This run uses the IHP SG13G2 PDK with a modified .lib file. The gates' delay, capacitance and power values were changed, so the results differ from those of the original IHP SG13G2. The other PDK files (.lef, .gds, wire RC) are unchanged.

File: config.mk
export PLATFORM = ihp-sg13g2
export DESIGN_NAME = usb_data_tx
export DESIGN_NICKNAME = d
export VERILOG_FILES = /design/src/rtl/usb_pkg.sv /design/src/rtl/usb_crc16.sv /design/src/rtl/usb_data_tx.sv
export SDC_FILE = /design/constraint.sdc
export NUM_CORES = 1
export LEC_CHECK = 0
export ABC_AREA = 1
export ABC_CLOCK_PERIOD_IN_PS = 2380
export BUFFER_PORTS_ARGS = -buffer_cell sg13g2_buf_4
export CAP_MARGIN = 20
export CORE_ASPECT_RATIO = 0.75
export CORE_MARGIN = 17
export CORE_UTILIZATION = 34
export DETAILED_ROUTE_END_ITERATION = 7
export GPL_TIMING_DRIVEN = 0
export LIB_FILES = /design/modified/sg13g2_stdcell_typ_1p20V_25C.lib
export PLACE_DENSITY = 0.6
export REMOVE_ABC_BUFFERS = 1
export SLEW_MARGIN = 40
export SYNTH_ARGS = -nofsm -noshare
export SYNTH_HDL_FRONTEND = slang
export SYNTH_SLANG_ARGS = --single-unit
File: constraint.sdc
create_clock -name clk -period 2.38 [get_ports clk]
set_input_delay 0.476 -clock clk [delete_from_list [all_inputs] [get_ports clk]]
set_output_delay 0.476 -clock clk [all_outputs]
set_load 0.01 [all_outputs]
File: src/rtl/usb_pkg.sv
// Shared USB definitions: data PIDs, data-type encoding, CRC16 constants and
// the transmit FSM state type.
package usb_pkg;

    localparam logic [3:0] PID_DATA0 = 4'b0011;
    localparam logic [3:0] PID_DATA1 = 4'b1011;
    localparam logic [3:0] PID_DATA2 = 4'b0111;
    localparam logic [3:0] PID_MDATA = 4'b1111;

    localparam logic [15:0] CRC16_POLY     = 16'h8005;
    localparam logic [15:0] CRC16_INIT     = 16'hFFFF;
    localparam logic [15:0] CRC16_RESIDUAL = 16'h800D;

    typedef enum logic [1:0] {
        DT_DATA0 = 2'b00,
        DT_DATA1 = 2'b01,
        DT_DATA2 = 2'b10,
        DT_MDATA = 2'b11
    } data_type_e;

    // States name the byte the output register loads next.
    typedef enum logic [2:0] {
        ST_IDLE   = 3'd0,
        ST_DATA   = 3'd1,
        ST_CRC_LO = 3'd2,
        ST_CRC_HI = 3'd3
    } tx_state_e;

    function automatic logic [3:0] pid_of(input logic [1:0] dt);
        logic [3:0] p;
        case (dt)
            DT_DATA0: p = PID_DATA0;
            DT_DATA1: p = PID_DATA1;
            DT_DATA2: p = PID_DATA2;
            default:  p = PID_MDATA;
        endcase
        return p;
    endfunction

    function automatic logic [7:0] bitrev8(input logic [7:0] b);
        logic [7:0] r;
        for (int i = 0; i < 8; i++) r[i] = b[7-i];
        return r;
    endfunction

endpackage

File: src/rtl/usb_crc16.sv
// Combinational USB CRC16 step over one byte, bits taken LSB-first.
// Shared by the transmit builder and the receive CRC check.
module usb_crc16
    import usb_pkg::*;
(
    input  logic [15:0] i_crc,
    input  logic [7:0]  i_data,
    output logic [15:0] o_crc
);

    logic [15:0] w_c;

    always_comb begin
        w_c = i_crc;
        for (int i = 0; i < 8; i++) begin
            if (w_c[15] ^ i_data[i]) w_c = {w_c[14:0], 1'b0} ^ CRC16_POLY;
            else                     w_c = {w_c[14:0], 1'b0};
        end
        o_crc = w_c;
    end

endmodule

File: src/rtl/usb_data_tx.sv
// USB data-packet builder: frames a payload stream as PID + payload + CRC16
// and drives it byte-wise into the ULPI transmit port.
module usb_data_tx
    import usb_pkg::*;
#(
    parameter int MAX_PKT = 64
) (
    input  logic       clk,
    input  logic       rst,
    input  logic       start,
    input  logic [1:0] data_type,
    input  logic       zlp,
    input  logic [7:0] s_tdata,
    input  logic       s_tlast,
    input  logic       s_tvalid,
    output logic       s_tready,
    output logic [7:0] tx_tdata,
    output logic       tx_tlast,
    output logic       tx_tvalid,
    input  logic       tx_tready,
    output logic       busy,
    output logic       done,
    output logic       truncated,
    output logic [2:0] dbg_state
);

    localparam int CNT_W = $clog2(MAX_PKT + 1);
    localparam logic [CNT_W-1:0] LAST_IDX = CNT_W'(MAX_PKT - 1);

    tx_state_e        r_state;
    logic [15:0]      r_crc;
    logic [CNT_W-1:0] r_count;
    logic [7:0]       r_tx_tdata;
    logic             r_tx_tvalid;
    logic             r_tx_tlast;
    logic             r_busy;
    logic             r_done;
    logic             r_trunc;
    logic             r_trunc_pend;

    logic             w_load;
    logic             w_s_fire;
    logic [3:0]       w_pid;
    logic [15:0]      w_crc_next;

    // Both ports are AXI-stream: a byte moves on a cycle where valid & ready,
    // valid never drops and data never changes until that happens. The output
    // register can take a new byte whenever it is empty or being drained.
    assign w_load    = ~r_tx_tvalid | tx_tready;
    assign s_tready  = w_load & (r_state == ST_DATA);
    assign w_s_fire  = s_tready & s_tvalid;
    assign w_pid     = pid_of(data_type);

    assign tx_tdata  = r_tx_tdata;
    assign tx_tvalid = r_tx_tvalid;
    assign tx_tlast  = r_tx_tlast;
    assign busy      = r_busy;
    assign done      = r_done;
    assign truncated = r_trunc;
    assign dbg_state = r_state;

    usb_crc16 u_crc16 (
        .i_crc  (r_crc),
        .i_data (s_tdata),
        .o_crc  (w_crc_next)
    );

    always_ff @(posedge clk) begin
        if (rst) begin
            r_state      <= ST_IDLE;
            r_crc        <= CRC16_INIT;
            r_count      <= '0;
            r_tx_tdata   <= 8'h00;
            r_tx_tvalid  <= 1'b0;
            r_tx_tlast   <= 1'b0;
            r_busy       <= 1'b0;
            r_done       <= 1'b0;
            r_trunc      <= 1'b0;
            r_trunc_pend <= 1'b0;
        end else begin
            r_done  <= 1'b0;
            r_trunc <= 1'b0;
            case (r_state)
                ST_IDLE: begin
                    // The output stage is always empty here, so the PID loads at once.
                    if (start) begin
                        r_busy       <= 1'b1;
                        r_crc        <= CRC16_INIT;
                        r_count      <= '0;
                        r_trunc_pend <= 1'b0;
                        r_tx_tdata   <= {~w_pid, w_pid};
                        r_tx_tvalid  <= 1'b1;
                        r_tx_tlast   <= 1'b0;
                        r_state      <= zlp ? ST_CRC_LO : ST_DATA;
                    end
                end
                ST_DATA: begin
                    if (w_s_fire) begin
                        r_tx_tdata  <= s_tdata;
                        r_tx_tvalid <= 1'b1;
                        r_crc       <= w_crc_next;
                        r_count     <= r_count + CNT_W'(1);
                        if (s_tlast || r_count == LAST_IDX) begin
                            r_trunc_pend <= ~s_tlast;
                            r_state      <= ST_CRC_LO;
                        end
                    end else if (w_load) begin
                        r_tx_tvalid <= 1'b0;
                    end
                end
                ST_CRC_LO: begin
                    if (w_load) begin
                        r_tx_tdata  <= bitrev8(~r_crc[15:8]);
                        r_tx_tvalid <= 1'b1;
                        r_state     <= ST_CRC_HI;
                    end
                end
                ST_CRC_HI: begin
                    // Loads the final byte, then waits here until it is accepted.
                    if (r_tx_tvalid && r_tx_tlast) begin
                        if (tx_tready) begin
                            r_tx_tvalid <= 1'b0;
                            r_tx_tlast  <= 1'b0;
                            r_busy      <= 1'b0;
                            r_done      <= 1'b1;
                            r_trunc     <= r_trunc_pend;
                            r_state     <= ST_IDLE;
                        end
                    end else if (w_load) begin
                        r_tx_tdata  <= bitrev8(~r_crc[7:0]);
                        r_tx_tvalid <= 1'b1;
                        r_tx_tlast  <= 1'b1;
                    end
                end
                default: r_state <= ST_IDLE;
            endcase
        end
    end

endmodule

File: ihp-sg13g2_excerpts/config.mk
# Some lines of ihp-sg13g2/config.mk
# The design's config.mk overrides what is set with ?=.
export DONT_USE_CELLS += \
sg13g2_lgcp_1 \
sg13g2_sighold \
sg13g2_slgcp_1 \
sg13g2_dfrbp_2
export MIN_ROUTING_LAYER    ?= Metal2
export MAX_ROUTING_LAYER    ?= Metal5
File: ihp-sg13g2_excerpts/tech.lef
# Some lines of ihp-sg13g2/lef/sg13g2_tech.lef
LAYER Metal1
  TYPE ROUTING ;
  DIRECTION HORIZONTAL ;
  PITCH 0.42 ;
  WIDTH 0.16 ;
END Metal1
LAYER Metal2
  TYPE ROUTING ;
  DIRECTION VERTICAL ;
  PITCH 0.48 ;
  WIDTH 0.20 ;
END Metal2
LAYER Metal3
  TYPE ROUTING ;
  DIRECTION HORIZONTAL ;
  PITCH 0.42 ;
  WIDTH 0.20 ;
END Metal3
LAYER Metal4
  TYPE ROUTING ;
  DIRECTION VERTICAL ;
  PITCH 0.48 ;
  WIDTH 0.20 ;
END Metal4
LAYER Metal5
  TYPE ROUTING ;
  DIRECTION HORIZONTAL ;
  PITCH 0.42 ;
  WIDTH 0.20 ;
END Metal5
# Some lines of ihp-sg13g2/lef/sg13g2_stdcell.lef
SITE CoreSite
  CLASS CORE ;
  SIZE 0.48 BY 3.78 ;
END CoreSite
File: ihp-sg13g2_excerpts/setRC.tcl
# Some lines of ihp-sg13g2/setRC.tcl
# kohm/um and pF/um, for estimates until the routed wires are extracted.
set_layer_rc -layer Metal2 -resistance 2.53519E-03 -capacitance 1.69121E-04
set_layer_rc -layer Metal3 -resistance 1.54329E-03 -capacitance 1.82832E-04
set_layer_rc -layer Metal4 -resistance 6.31424E-04 -capacitance 1.66454E-04
set_layer_rc -layer Metal5 -resistance 6.84051E-04 -capacitance 8.57431E-05
set_wire_rc -signal -resistance 2.07259E-03 -capacitance 1.73072E-04
set_wire_rc -clock -resistance 2.48603E-03 -capacitance 1.44812E-04
File: ihp-sg13g2_excerpts/modified/cells.lib
/* Modified .lib (not the original IHP SG13G2 values) */
/* An excerpt, not the whole library; the values are the modified ones that the flow read. It holds,
   for a selection of cell families, the type with the most total area after synthesis of run 1.
   Some cells of the worst setup path after synthesis of run 1 are included. Some of that path's
   arcs have their delay table, with only the index points near the path's slews and loads. Of an
   arc's conditions, only those that set its delay on the path are kept. The other tables are
   samples, cut to their first index points. Everything else is left out. */
/* /design/modified/sg13g2_stdcell_typ_1p20V_25C.lib (modified) */
library (sg13g2_stdcell_typ_1p20V_25C) {
  delay_model : table_lookup;
  capacitive_load_unit (1,pf);
  leakage_power_unit : "1pW";
  time_unit : "1ns";
  voltage_unit : "1V";
  nom_voltage : 1.2;
  power_lut_template (POWER_7x7ds1) {
    variable_1 : input_transition_time;
    variable_2 : total_output_net_capacitance;
  }
  lu_table_template (TIMING_DELAY_7x7ds1) {
    variable_1 : input_net_transition;
    variable_2 : total_output_net_capacitance;
  }
  power_lut_template (passive_POWER_7x1ds1) {
    variable_1 : input_transition_time;
  }
  cell (sg13g2_a21oi_1) {
    area : 9.072;
    cell_leakage_power : 48.0803;
    pin (Y) {
      direction : "output";
      function : "!((A1*A2)+B1)";
    }
    pin (A1) {
      direction : "input";
      capacitance : 0.00409893;
    }
    pin (A2) {
      direction : "input";
      capacitance : 0.00414731;
    }
    pin (B1) {
      direction : "input";
      capacitance : 0.00391447;
    }
  }
  cell (sg13g2_a22oi_1) {
    area : 10.8486;
    pin (Y) {
      direction : "output";
      function : "!((A1*A2)+(B1*B2))";
      timing () {
        related_pin : "B2";
        timing_sense : negative_unate;
        timing_type : combinational;
        when : "(A1 * !A2)";
        cell_rise (TIMING_DELAY_7x7ds1) {
          index_1 ("0.0186, 0.0966");
          index_2 ("0.001, 0.0234, 0.039");
          values ( \
            "0.0850456, 0.315448, 0.472128", \
            "0.13349, 0.376976, 0.534264" \
          );
        }
      }
    }
    pin (A1) {
      direction : "input";
      capacitance : 0.00422091;
    }
    pin (A2) {
      direction : "input";
      capacitance : 0.00421014;
    }
    pin (B1) {
      direction : "input";
      capacitance : 0.0041315;
    }
    pin (B2) {
      direction : "input";
      capacitance : 0.00410093;
    }
  }
  cell (sg13g2_and3_1) {
    area : 12.7008;
    cell_leakage_power : 71.8644;
    pin (X) {
      direction : "output";
      function : "(A*B*C)";
      timing () {
        related_pin : "A";
        timing_sense : positive_unate;
        timing_type : combinational;
        cell_rise (TIMING_DELAY_7x7ds1) {
          index_1 ("0.0186, 0.0966, 0.174");
          index_2 ("0.001, 0.0234, 0.039");
          values ( \
            "0.14474, 0.266468, 0.337248", \
            "0.195937, 0.318487, 0.389731", \
            "0.233207, 0.358228, 0.429508" \
          );
        }
      }
    }
    pin (A) {
      direction : "input";
      capacitance : 0.00286536;
    }
    pin (B) {
      direction : "input";
      capacitance : 0.00284128;
    }
    pin (C) {
      direction : "input";
      capacitance : 0.0028504;
    }
  }
  cell (sg13g2_buf_4) {
    area : 14.5152;
    cell_leakage_power : 215.907;
    pin (X) {
      direction : "output";
      function : "A";
      timing () {
        related_pin : "A";
        timing_sense : positive_unate;
        timing_type : combinational;
        cell_fall (TIMING_DELAY_7x7ds1) {
          index_1 ("0.0186, 0.0966, 0.174");
          index_2 ("0.001, 0.0936");
          values ( \
            "0.0686891, 0.139311", \
            "0.10983, 0.181561", \
            "0.136978, 0.211003" \
          );
        }
      }
    }
    pin (A) {
      direction : "input";
      capacitance : 0.00381321;
    }
  }
  cell (sg13g2_dfrbpq_1) {
    area : 48.9888;
    cell_leakage_power : 316.52;
    pin (Q) {
      direction : "output";
      function : "IQ";
      timing () {
        related_pin : "CLK";
        timing_sense : non_unate;
        timing_type : rising_edge;
        cell_rise (TIMING_DELAY_7x7ds1) {
          index_1 ("0.0186, 0.0966, 0.174");
          index_2 ("0.0234, 0.039, 0.0648");
          values ( \
            "0.343412, 0.410552, 0.52195", \
            "0.402538, 0.469858, 0.580701", \
            "0.442138, 0.50944, 0.620267" \
          );
        }
      }
    }
    pin (CLK) {
      direction : "input";
      capacitance : 0.00249271;
      internal_power () {
        rise_power (passive_POWER_7x1ds1) {
          index_1 ("0.0186, 0.0966, 0.174");
          values ( \
            "0.00773276, 0.00746235, 0.00748083" \
          );
        }
      }
    }
    pin (D) {
      direction : "input";
      capacitance : 0.00127766;
    }
    pin (RESET_B) {
      direction : "input";
      capacitance : 0.00457799;
    }
    ff (IQ,IQN) {
      clear : "RESET_B'";
      clocked_on : "CLK";
      next_state : "D";
    }
  }
  cell (sg13g2_inv_1) {
    area : 5.4432;
    cell_leakage_power : 35.9118;
    pin (Y) {
      direction : "output";
      function : "!(A)";
      internal_power () {
        related_pin : "A";
        rise_power (POWER_7x7ds1) {
          index_1 ("0.0186, 0.0966, 0.174");
          index_2 ("0.001, 0.0234");
          values ( \
            "0.00109323, 0.00140582", \
            "0.0010929, 0.00123181", \
            "0.00122501, 0.00119171" \
          );
        }
      }
    }
    pin (A) {
      direction : "input";
      capacitance : 0.00349829;
    }
  }
  cell (sg13g2_inv_2) {
    area : 7.2576;
    pin (Y) {
      direction : "output";
      function : "!(A)";
      timing () {
        related_pin : "A";
        timing_sense : negative_unate;
        timing_type : combinational;
        cell_fall (TIMING_DELAY_7x7ds1) {
          index_1 ("0.0186, 0.0966");
          index_2 ("0.001, 0.0468");
          values ( \
            "0.0297608, 0.123267", \
            "0.0588551, 0.201668" \
          );
        }
      }
    }
    pin (A) {
      direction : "input";
      capacitance : 0.00692335;
    }
  }
  cell (sg13g2_inv_4) {
    area : 10.8864;
    pin (Y) {
      direction : "output";
      function : "!(A)";
      timing () {
        related_pin : "A";
        timing_sense : negative_unate;
        timing_type : combinational;
        cell_fall (TIMING_DELAY_7x7ds1) {
          index_1 ("0.174, 0.3294");
          index_2 ("0.001, 0.0936, 0.156");
          values ( \
            "0.0686863, 0.260798, 0.337751", \
            "0.0857503, 0.348223, 0.447331" \
          );
        }
      }
    }
    pin (A) {
      direction : "input";
      capacitance : 0.0136897;
    }
  }
  cell (sg13g2_nand2b_1) {
    area : 9.072;
    cell_leakage_power : 60.4505;
    pin (Y) {
      direction : "output";
      function : "!(!A_N*B)";
      timing () {
        related_pin : "A_N";
        timing_sense : positive_unate;
        timing_type : combinational;
        cell_rise (TIMING_DELAY_7x7ds1) {
          index_1 ("0.0966, 0.174");
          index_2 ("0.001, 0.0234");
          values ( \
            "0.13756, 0.243891", \
            "0.171425, 0.278728" \
          );
        }
      }
    }
    pin (A_N) {
      direction : "input";
      capacitance : 0.00307179;
    }
    pin (B) {
      direction : "input";
      capacitance : 0.00414476;
    }
  }
  cell (sg13g2_nor2_1) {
    area : 7.2576;
    cell_leakage_power : 35.6571;
    pin (Y) {
      direction : "output";
      function : "!(A+B)";
      timing () {
        related_pin : "B";
        timing_sense : negative_unate;
        timing_type : combinational;
        cell_fall (TIMING_DELAY_7x7ds1) {
          index_1 ("0.0186, 0.0966, 0.174, 0.3294");
          index_2 ("0.001, 0.0234, 0.039");
          values ( \
            "0.0212805, 0.0715284, 0.104965", \
            "0.0419006, 0.116188, 0.152475", \
            "0.0529073, 0.149532, 0.192242", \
            "0.0668031, 0.199392, 0.254437" \
          );
        }
      }
      internal_power () {
        related_pin : "B";
        rise_power (POWER_7x7ds1) {
          index_1 ("0.0186, 0.0966, 0.174");
          index_2 ("0.001, 0.0234, 0.039");
          values ( \
            "0.0021685, 0.0025741, 0.00257653", \
            "0.00208752, 0.0023282, 0.00236268", \
            "0.00223711, 0.00230673, 0.00232521" \
          );
        }
      }
    }
    pin (A) {
      direction : "input";
      capacitance : 0.00328393;
    }
    pin (B) {
      direction : "input";
      capacitance : 0.00315258;
    }
  }
  cell (sg13g2_o21ai_1) {
    area : 9.072;
    cell_leakage_power : 62.0536;
    pin (Y) {
      direction : "output";
      function : "!((A1+A2)*B1)";
      timing () {
        related_pin : "A1";
        timing_sense : negative_unate;
        timing_type : combinational;
        cell_rise (TIMING_DELAY_7x7ds1) {
          index_1 ("0.0186, 0.0966, 0.174");
          index_2 ("0.001, 0.0234, 0.039");
          values ( \
            "0.0962518, 0.322023, 0.476617", \
            "0.137302, 0.368686, 0.523688", \
            "0.163993, 0.408622, 0.564191" \
          );
        }
      }
    }
    pin (A1) {
      direction : "input";
      capacitance : 0.00438302;
    }
    pin (A2) {
      direction : "input";
      capacitance : 0.00434278;
    }
    pin (B1) {
      direction : "input";
      capacitance : 0.00417252;
    }
  }
  cell (sg13g2_tiehi) {
    area : 7.2576;
    cell_leakage_power : 34.8397;
    pin (L_HI) {
      direction : "output";
      function : "1";
    }
  }
  cell (sg13g2_xnor2_1) {
    area : 14.5152;
    cell_leakage_power : 177.238;
    pin (Y) {
      direction : "output";
      function : "!(A^B)";
      timing () {
        related_pin : "A";
        timing_sense : non_unate;
        timing_type : combinational;
        cell_rise (TIMING_DELAY_7x7ds1) {
          index_1 ("0.0186, 0.0966, 0.174");
          index_2 ("0.001, 0.0234, 0.039");
          values ( \
            "0.08377, 0.287079, 0.425574", \
            "0.126184, 0.336618, 0.475674", \
            "0.152533, 0.379405, 0.519662" \
          );
        }
      }
    }
    pin (A) {
      direction : "input";
      capacitance : 0.00725211;
    }
    pin (B) {
      direction : "input";
      capacitance : 0.00656392;
    }
  }
}
# results with the modified .lib
The excerpt's cells in the synthesized netlist of run 1
Instances and area: dfrbpq_1 (count 39, total area 1910.6 um^2); nor2_1 (count 105, total area 762.0 um^2); inv_1 (count 62, total area 337.5 um^2); a21oi_1 (count 30, total area 272.2 um^2); a22oi_1 (count 23, total area 249.5 um^2); xnor2_1 (count 8, total area 116.1 um^2); o21ai_1 (count 5, total area 45.4 um^2); buf_4 (count 3, total area 43.5 um^2); nand2b_1 (count 4, total area 36.3 um^2); inv_4 (count 3, total area 32.7 um^2); inv_2 (count 2, total area 14.5 um^2); and3_1 (count 1, total area 12.7 um^2); tiehi (count 1, total area 7.3 um^2); types not in the excerpt (11) (count 63, total area 593.3 um^2); all cells (count 349, total area 4433.5 um^2).

Worst setup path after synthesis of run 1, arc by arc
OpenSTA, ideal clock, no wires.

Kind: register to register. Launch clock arrival: 0.0000 ns.

Arcs: dfrbpq_1 (arc CLK->Q, edges rise->rise, input transition 0.0000 ns, fanout 7, load capacitance 0.0419 pF, arc delay 0.4089 ns, output arrival 0.4089 ns); inv_4 (arc A->Y, edges rise->fall, input transition 0.2746 ns, fanout 3, load capacitance 0.0159 pF, arc delay 0.1180 ns, output arrival 0.5269 ns); nor2_2 (arc B->Y, edges fall->rise, input transition 0.0923 ns, fanout 9, load capacitance 0.0474 pF, arc delay 0.1963 ns, output arrival 0.7232 ns); inv_4 (arc A->Y, edges rise->fall, input transition 0.2058 ns, fanout 7, load capacitance 0.0270 pF, arc delay 0.1303 ns, output arrival 0.8535 ns); nor2_2 (arc B->Y, edges fall->rise, input transition 0.0963 ns, fanout 2, load capacitance 0.0170 pF, arc delay 0.1067 ns, output arrival 0.9601 ns); inv_2 (arc A->Y, edges rise->fall, input transition 0.0941 ns, fanout 2, load capacitance 0.0100 pF, arc delay 0.0858 ns, output arrival 1.0459 ns); nor2_2 (arc B->Y, edges fall->rise, input transition 0.0590 ns, fanout 6, load capacitance 0.0220 pF, arc delay 0.1088 ns, output arrival 1.1547 ns); nor2_1 (arc B->Y, edges rise->fall, input transition 0.1079 ns, fanout 2, load capacitance 0.0092 pF, arc delay 0.0718 ns, output arrival 1.2264 ns); nor2_2 (arc B->Y, edges fall->rise, input transition 0.0501 ns, fanout 1, load capacitance 0.0036 pF, arc delay 0.0464 ns, output arrival 1.2728 ns); inv_1 (arc A->Y, edges rise->fall, input transition 0.0377 ns, fanout 2, load capacitance 0.0092 pF, arc delay 0.0795 ns, output arrival 1.3523 ns); nor2_2 (arc B->Y, edges fall->rise, input transition 0.0647 ns, fanout 8, load capacitance 0.0395 pF, arc delay 0.1621 ns, output arrival 1.5144 ns); inv_4 (arc A->Y, edges rise->fall, input transition 0.1745 ns, fanout 5, load capacitance 0.0198 pF, arc delay 0.1078 ns, output arrival 1.6221 ns); buf_4 (arc A->X, edges fall->fall, input transition 0.0786 ns, fanout 10, load capacitance 0.0402 pF, arc delay 0.1305 ns, output arrival 1.7526 ns); a22oi_1 (arc B2->Y, edges fall->rise, input transition 0.0510 ns, fanout 1, load capacitance 0.0031 pF, arc delay 0.1274 ns, output arrival 1.8800 ns); nand2b_1 (arc A_N->Y, edges rise->rise, input transition 0.1362 ns, fanout 1, load capacitance 0.0013 pF, arc delay 0.1562 ns, output arrival 2.0362 ns).

Data arrival time: 2.0362 ns. Required time: 2.1807 ns. Path slack: 0.1444 ns.

# results with the modified .lib
==> results of run 1 <==
==> layer usage <==
layer   vias to the layer above  track usage  share of wire
Metal3                       42        0.108           0.49
Metal4                        0            0          0.022
Metal1                     1282            -              -
Metal2                     1038        0.141           0.49
Metal5                        -            0              0
==> registers in the layout, indices dropped and copies added (netlist names) <==
register / count
tx_tvalid: 1
r_count: 7
tx_tdata: 8
r_trunc_pend: 1
done: 1
dbg_state: 2
r_crc: 16
busy: 1
tx_tlast: 1
truncated: 1
==> report_power, final <==
group          internal, mW  switching (mW)  total (mW)
clock                 0.195           0.150       0.344
combinational         0.399           0.585       0.984
sequential            0.718          0.0574       0.776
total                  1.31           0.792        2.10
==> cell usage in the layout (no fill, tap or decap), drive strengths merged <==
| cell type | Yosys | final |
|---|---|---|
| a21oi | 31 | 31 |
| nor2b | 17 | 17 |
| buf | 9 | 65 |
| tiehi | 1 | 39 |
| nor4 | 2 | 2 |
| nor3 | 24 | 24 |
| a221oi | 1 | 1 |
| inv | 67 | 67 |
| tielo | 1 | 1 |
| a22oi | 23 | 23 |
| xnor2 | 8 | 8 |
| and3 | 1 | 1 |
| dfrbpq | 39 | 39 |
| nand2 | 4 | 4 |
| and2 | 1 | 1 |
| o21ai | 5 | 5 |
| nand2b | 4 | 4 |
| nor2 | 111 | 111 |
==> timing repair <==
action	4_1_cts	5_1_grt
hold buffers	0	0
cloned	0	0
setup buffers	4	4
gates resized for setup	13	6
setup endpoints to repair	34	12
pin swaps	4	2
==> area by class of cell <==
cell class,count,area (um2)
sequential,39,1910
inverter,67,396
timing repair buffer,55,668
clock buffer,10,140
tie,40,290
multi-input combinational,232,2030
fill,819,6990
==> cells in the mapped netlist <==
| cell type | instances | area [um2] |
|---|---|---|
| dfrbpq_1 | 39 | 1910 |
| o21ai_1 | 5 | 45.4 |
| nor3_1 | 24 | 218 |
| and3_1 | 1 | 12.7 |
| a21oi_1 | 30 | 272 |
| nor2b_1 | 17 | 154 |
| tielo | 1 | 7.26 |
| nand2_1 | 4 | 29.0 |
| inv_1 | 62 | 337 |
| nor2_1 | 105 | 762 |
| inv_4 | 3 | 32.7 |
| xnor2_1 | 8 | 116 |
| inv_2 | 2 | 14.5 |
| a22oi_1 | 23 | 250 |
| nand2b_1 | 4 | 36.3 |
| nor2_2 | 6 | 65.3 |
| nor4_1 | 2 | 21.8 |
| buf_8 | 1 | 23.6 |
| a221oi_1 | 1 | 14.5 |
| and2_1 | 1 | 9.07 |
| buf_4 | 3 | 43.5 |
| tiehi | 1 | 7.26 |
| buf_1 | 5 | 36.3 |
| a21oi_2 | 1 | 14.5 |
==> stage by stage <==
| stage | utilization | area, um2 | setup TNS [ns] | setup slack (ns) |
|---|---|---|---|---|
| 5_1_grt | 0.438 | 5440 | 0 | 0.00214 |
| 4_1_cts | 0.433 | 5390 | 0 | 0.000222 |
| 3_5_place_dp | 0.417 | 5190 | -19.43 | -0.796 |
| 3_3_place_gp | 0.408 | 5070 | -21.59 | -0.902 |
| 2_1_floorplan | - | 4610 | -1.24 | -0.107 |
| 6_report | 0.438 | 5440 | 0 | 0.129 |
==> logic make-up after synthesis <==
group           after synthesis
compound gates               60
xor+xnor                      8
buf+inv                      76
flops                        39
other cells                   2
simple gates                164
==> critical path, cell delays in order (launching register included) <==
cell	delay, ns
dfrbpq_1	0.30
buf_4	0.13
nor2_2	0.08
buf_4	0.17
inv_8	0.09
nor2_2	0.09
inv_2	0.08
nor2_2	0.09
nor2_1	0.07
nor2_2	0.05
inv_1	0.10
nor2_2	0.13
inv_4	0.09
buf_2	0.16
a22oi_1	0.23
nand2b_1	0.18
==> worst max-delay path by stage <==
stage            startpoint          end  cells past startpoint  slack, ns
5_1_grt        dbg_state[1]    r_crc[12]                     15      0.002
2_1_floorplan  dbg_state[0]    r_crc[10]                     13      -0.11
3_3_place_gp   dbg_state[0]  tx_tdata[3]                     14      -0.90
6_report       dbg_state[1]    r_crc[12]                     15       0.13
3_5_place_dp   dbg_state[0]  tx_tdata[3]                     17      -0.80
4_1_cts        dbg_state[1]  tx_tdata[2]                     14     0.0002
==> reports/results.tsv, run 1 <==
metric	value	unit
Simple-Gate Fraction of Synth Area	0.295	
Mapped Avg Cell Area	12.7	um2
CP arrival	2.30	ns
# Taps	0	
Worst Clk Skew	0.00754	ns
DR DRC count	0	
DR WL/cell	21.2	um
CTS clk-pin slew, worst paths	0.05	ns
CTS Buffer Depth	2	
worst r2r src	dbg_state[1]	
Tot Pwr	2.10	mW
dpl hpwl	7230	um
Worst R2R Path Depth	15	
r2r setup slk	0.13	ns
max-fanout violation count	0	
gr ovfl total	0	
io pins	34	
Die Y	133	um
PortBufs	32	
Pre-antenna DRT Iters	5	
Ys Warns	1	
Crit Path Class	reg -> reg	
fmax	444	MHz
largest net degree at the start of global routing	9	
drt total wl	9400	um
max_cap viols	0	
Vias	2362	
Worst Setup End Kind	flop	
CTS Buf Count	9	
initial antenna violation count	0	
hold depth	2	
RSZ-0062 raised after global routing	false	
FF+latch count, synth	39	
Post-Synthesis Cells	349	
synth unique cells	24	
Req. time, crit path	2.43	ns
Layout Area Growth over Synthesis	22.7	%
Worst Hold Path EP	r_count[2]	
Layout Cells excl Fill	443	
Final min period	2.25	ns
first-pass GRT wire length	15200	um
CP startpoint kind	flop	
Metal4 wire length	207	um
Metal3 WL	4570	um
Metal2 WL	4630	um
xor and xnor area share after synthesis	0.0262	
Final setup viols	0	
worst-path maximum fanout	8	
Peak VDD IR	2740	uV
Slew Limit Fails	0	
Lkg Pwr	269	nW
CTS tree	done	
Die ar.	22000	um2
Initial Util	0.357	
largest family of logic cells by synthesized area	simple AND/OR/NAND/NOR gates	
pwr/cell area	387	nW/um2
Final Hold Viols	0	
placer congestion estimate	0.478	
hold slack	0.438	ns
number of diodes	0	
status	finished, final reports clean	
DRT iter0 DRCs	135	
dpl cells	426	
post-synthesis compound-gate area fraction	0.134	
clock sinks	39	
final net count	461	
DIE WIDTH	166	um
worst-margin pin slew	0.488	ns
layout cell share with drive strength beyond 1	0.153	
placeable core region	12400	um2
Crit Reg-Reg Endpoint	r_crc[12]	
hold path startpoint	r_count[2]	
worst min path class	reg -> reg	
Skew-Pair Late Insertion Delay	0.26	ns
Site Rows	25	
multiplexer share of the synthesized area	0	
DR vias/cell	5.33	
Syn Std Cell Area	4430	um2
root cell of the clock tree	buf_4	
Rel. slew slack	0.805	
vias in the first global route	2485	
Tcrit/Tclk final	0.946	
Overall Global Routing Usage	0.0611	
# H-tree levels	3	
sequential share of the synthesized area	0.431	
Antenna Nets Post-Route	0	
Note: power is estimated with default switching activity, not from simulation.
==> inputs of run 2 (changes only) <==
--- a/config.mk
+++ b/config.mk
@@ -5,7 +5,6 @@
 export SDC_FILE = /design/constraint.sdc
 export NUM_CORES = 1
 export LEC_CHECK = 0
-export ABC_AREA = 1
 export ABC_CLOCK_PERIOD_IN_PS = 2380
 export BUFFER_PORTS_ARGS = -buffer_cell sg13g2_buf_4
 export CAP_MARGIN = 20
# results with the modified .lib
==> reports/results.tsv, run 2 <==
metric	value	unit	change
status	finished, final reports clean		
Final Hold Viols	0		unchanged
Ys Warns	1		unchanged
Multi-input gate area	1950	um2	-4.3%
number of diodes	0		unchanged
DRT iter0 DRCs	96		-29%
initial antenna violation count	0		unchanged
r2r setup slk	0.10	ns	-0.03 ns
placer congestion estimate	0.443		-7.3%
RSZ-0062 raised after global routing	false		
drt total wl	7990	um	-15%
DIE WIDTH	160	um	-3.5%
dpl ws	-0.434	ns	+0.363 ns
Crit Path Class	reg -> reg		
CTS Buf Count	9		unchanged
Worst R2R Path Depth	8		-7
Peak VDD IR	4660	uV	+70%
Clock Power Share	0.235		+0.071
fmax	439	MHz	-1.2%
top post-synthesis cells by count	dfrbpq_1, nand2_1, nor2_1		
internal power	1.04	mW	-21%
Biggest register	r_crc		
worst-path maximum fanout	4		-4
CTS Buffer Depth	2		unchanged
Net Sw Frac	0.278		-0.0985
Area contributors post-synth	dfrbpq_1, xnor2_1, nand2_1		
synth unique cells	25		+4.2%
max-fanout violation count	0		unchanged
share of the synthesized area in the top cell type	0.471		+0.0403
DR DRC count	0		unchanged
root cell of the clock tree	buf_4		
final net count	371		-20%
Req. time, crit path	2.40	ns	-0.03 ns
clock sinks	39		unchanged
most frequent cell after synthesis	dfrbpq_1		
Yosys top cell by area	dfrbpq_1		
DR WL/cell	22.6	um	+6.7%
commonest non-fill, non-tap cell in the layout	buf_4		
dpl hpwl	6240	um	-14%
Final setup viols	0		unchanged
placed cell areas	4850	um2	-6.4%
Metal4 wire length	120	um	-42%
setup ws final	0.102	ns	-0.0265 ns
Worst Setup End Kind	flop		
Metal3 WL	3730	um	-18%
hold-fix buffers at CTS	0		unchanged
Worst Clk Skew	0.00715	ns	-0.000388 ns
Sum Neg Setup Slack	0	ns	unchanged
placeable core region	11400	um2	-8.2%
CTS clk-pin slew, worst paths	0.05	ns	about the same
CP startpoint kind	flop		
Metal2 WL	4140	um	-10%
gr ovfl total	0		unchanged
hold slack	0.445	ns	+0.00693 ns
Post-Synthesis Cells	258		-26%
pwr/cell area	284	nW/um2	-27%
Final min period	2.28	ns	+0.0265 ns
combinational fraction of design power	0.306		-0.162
Skew-Pair Late Insertion Delay	0.26	ns	about the same
# Taps	0		unchanged
first-pass GRT wire length	12600	um	-17%
worst-margin pin slew	0.460	ns	-0.0288 ns
DR vias/cell	5.47		+2.5%
FF+latch count, synth	39		unchanged
Mapped Avg Cell Area	15.7	um2	+24%
Site Rows	24		-4.0%
worst min path class	reg -> reg		
max_cap viols	0		unchanged
Top Metal Used	Metal4		
Top FF cell, synth	dfrbpq_1		
Tcrit/Tclk final	0.957		+0.0112
Syn Std Cell Area	4060	um2	-8.6%
commonest cells after routing, fill and taps aside	buf_4, dfrbpq_1, tiehi, nand2_1, nor2_1		
Vias	1930		-18%
net load switching power	400	uW	-49%
# H-tree levels	3		unchanged
vias in the first global route	2031		-18%
fin util	0.445		+0.00731
Die Y	129	um	-3.3%
Initial Util	0.355		-0.00135
Antenna Nets Post-Route	0		unchanged
hold depth	1		-1
layout cell share with drive strength beyond 1	0.147		-0.00619
Pre-antenna DRT Iters	4		-1
Overall Global Routing Usage	0.0552		-0.00591
Final Cell Area	5080	um2	-6.7%
CTS tree	done		
io pins	34		unchanged
Slew Limit Fails	0		unchanged
Lkg Pwr	250	nW	-7.1%
Reg area	1910	um2	about the same
Die ar.	20600	um2	-6.6%
Flop pwr share	0.459		+0.090
Fill cells	715		-13%
max reg flops	16		unchanged
Rel. slew slack	0.817		+0.0115
sequential share of the synthesized area	0.471		+0.0403
Layout Area Growth over Synthesis	25.2	%	
PortBufs	32		unchanged
largest net degree at the start of global routing	9		unchanged
CP arrival	2.30	ns	about the same
run 2: timing repair:
action,in CTS,in global routing
endpoints found under the setup margin,13,14
endpoints found under the hold margin,0,0
setup buffers,3,4
resized for setup,3,5
pin swaps,2,3
cloned,0,0
run 2: worst paths after layout:
path,end,from
setup / recovery,r_crc[15],r_crc[11]
hold / removal,truncated,r_trunc_pend
setup reg to reg,r_crc[15],r_crc[11]
hold reg to reg,truncated,r_trunc_pend
run 2: area by class of cell:
class,count,share of cell area
Tie cell,40,0.0572
Multi-Input combinational cell,186,0.383
Clock buffer,10,0.0275
Sequential cell,39,0.376
Timing Repair Buffer,60,0.136
Inverter,18,0.0193
run 2: per-layer routing:
| metal | track usage | up-vias |
|---|---|---|
| Metal1 | - | 1052 |
| Metal2 | 0.133 | 847 |
| Metal3 | 0.0931 | 31 |
| Metal4 | 0 | 0 |
| Metal5 | 0 | - |
run 2: stage by stage:
stage / instances / power, mW
2_1_floorplan: 283 / 0.915
3_3_place_gp: 315 / 1.07
3_5_place_dp: 336 / 1.09
4_1_cts: 349 / 1.44
5_1_grt: 353 / 1.52
6_report: 353 / 1.44
run 2: power by group through the flow:
stage	combinational, mW	clock [mW]	sequential (mW)
2_1_floorplan	0.224	0	0.691
3_3_place_gp	0.371	0	0.697
3_5_place_dp	0.417	0	0.670
4_1_cts	0.430	0.350	0.662
5_1_grt	0.484	0.373	0.665
6_report	0.440	0.339	0.661
run 2: kinds of logic after synthesis:
group	count (synthesis)	synth area share
buf+inv	31	0.0474
mux	8	0.0559
other cells	2	0.00358
flops	39	0.471
compound gates	51	0.122
simple gates	101	0.206
xor+xnor	26	0.0931
run 2: worst max-delay path: stages (launching register included):
cell and delay (ns):
dfrbpq_1 0.36, xnor2_1 0.32, xnor2_1 0.24, buf_2 0.15
xnor2_1 0.18, xnor2_1 0.20, buf_2 0.17, mux2_2 0.25
nor4_1 0.17
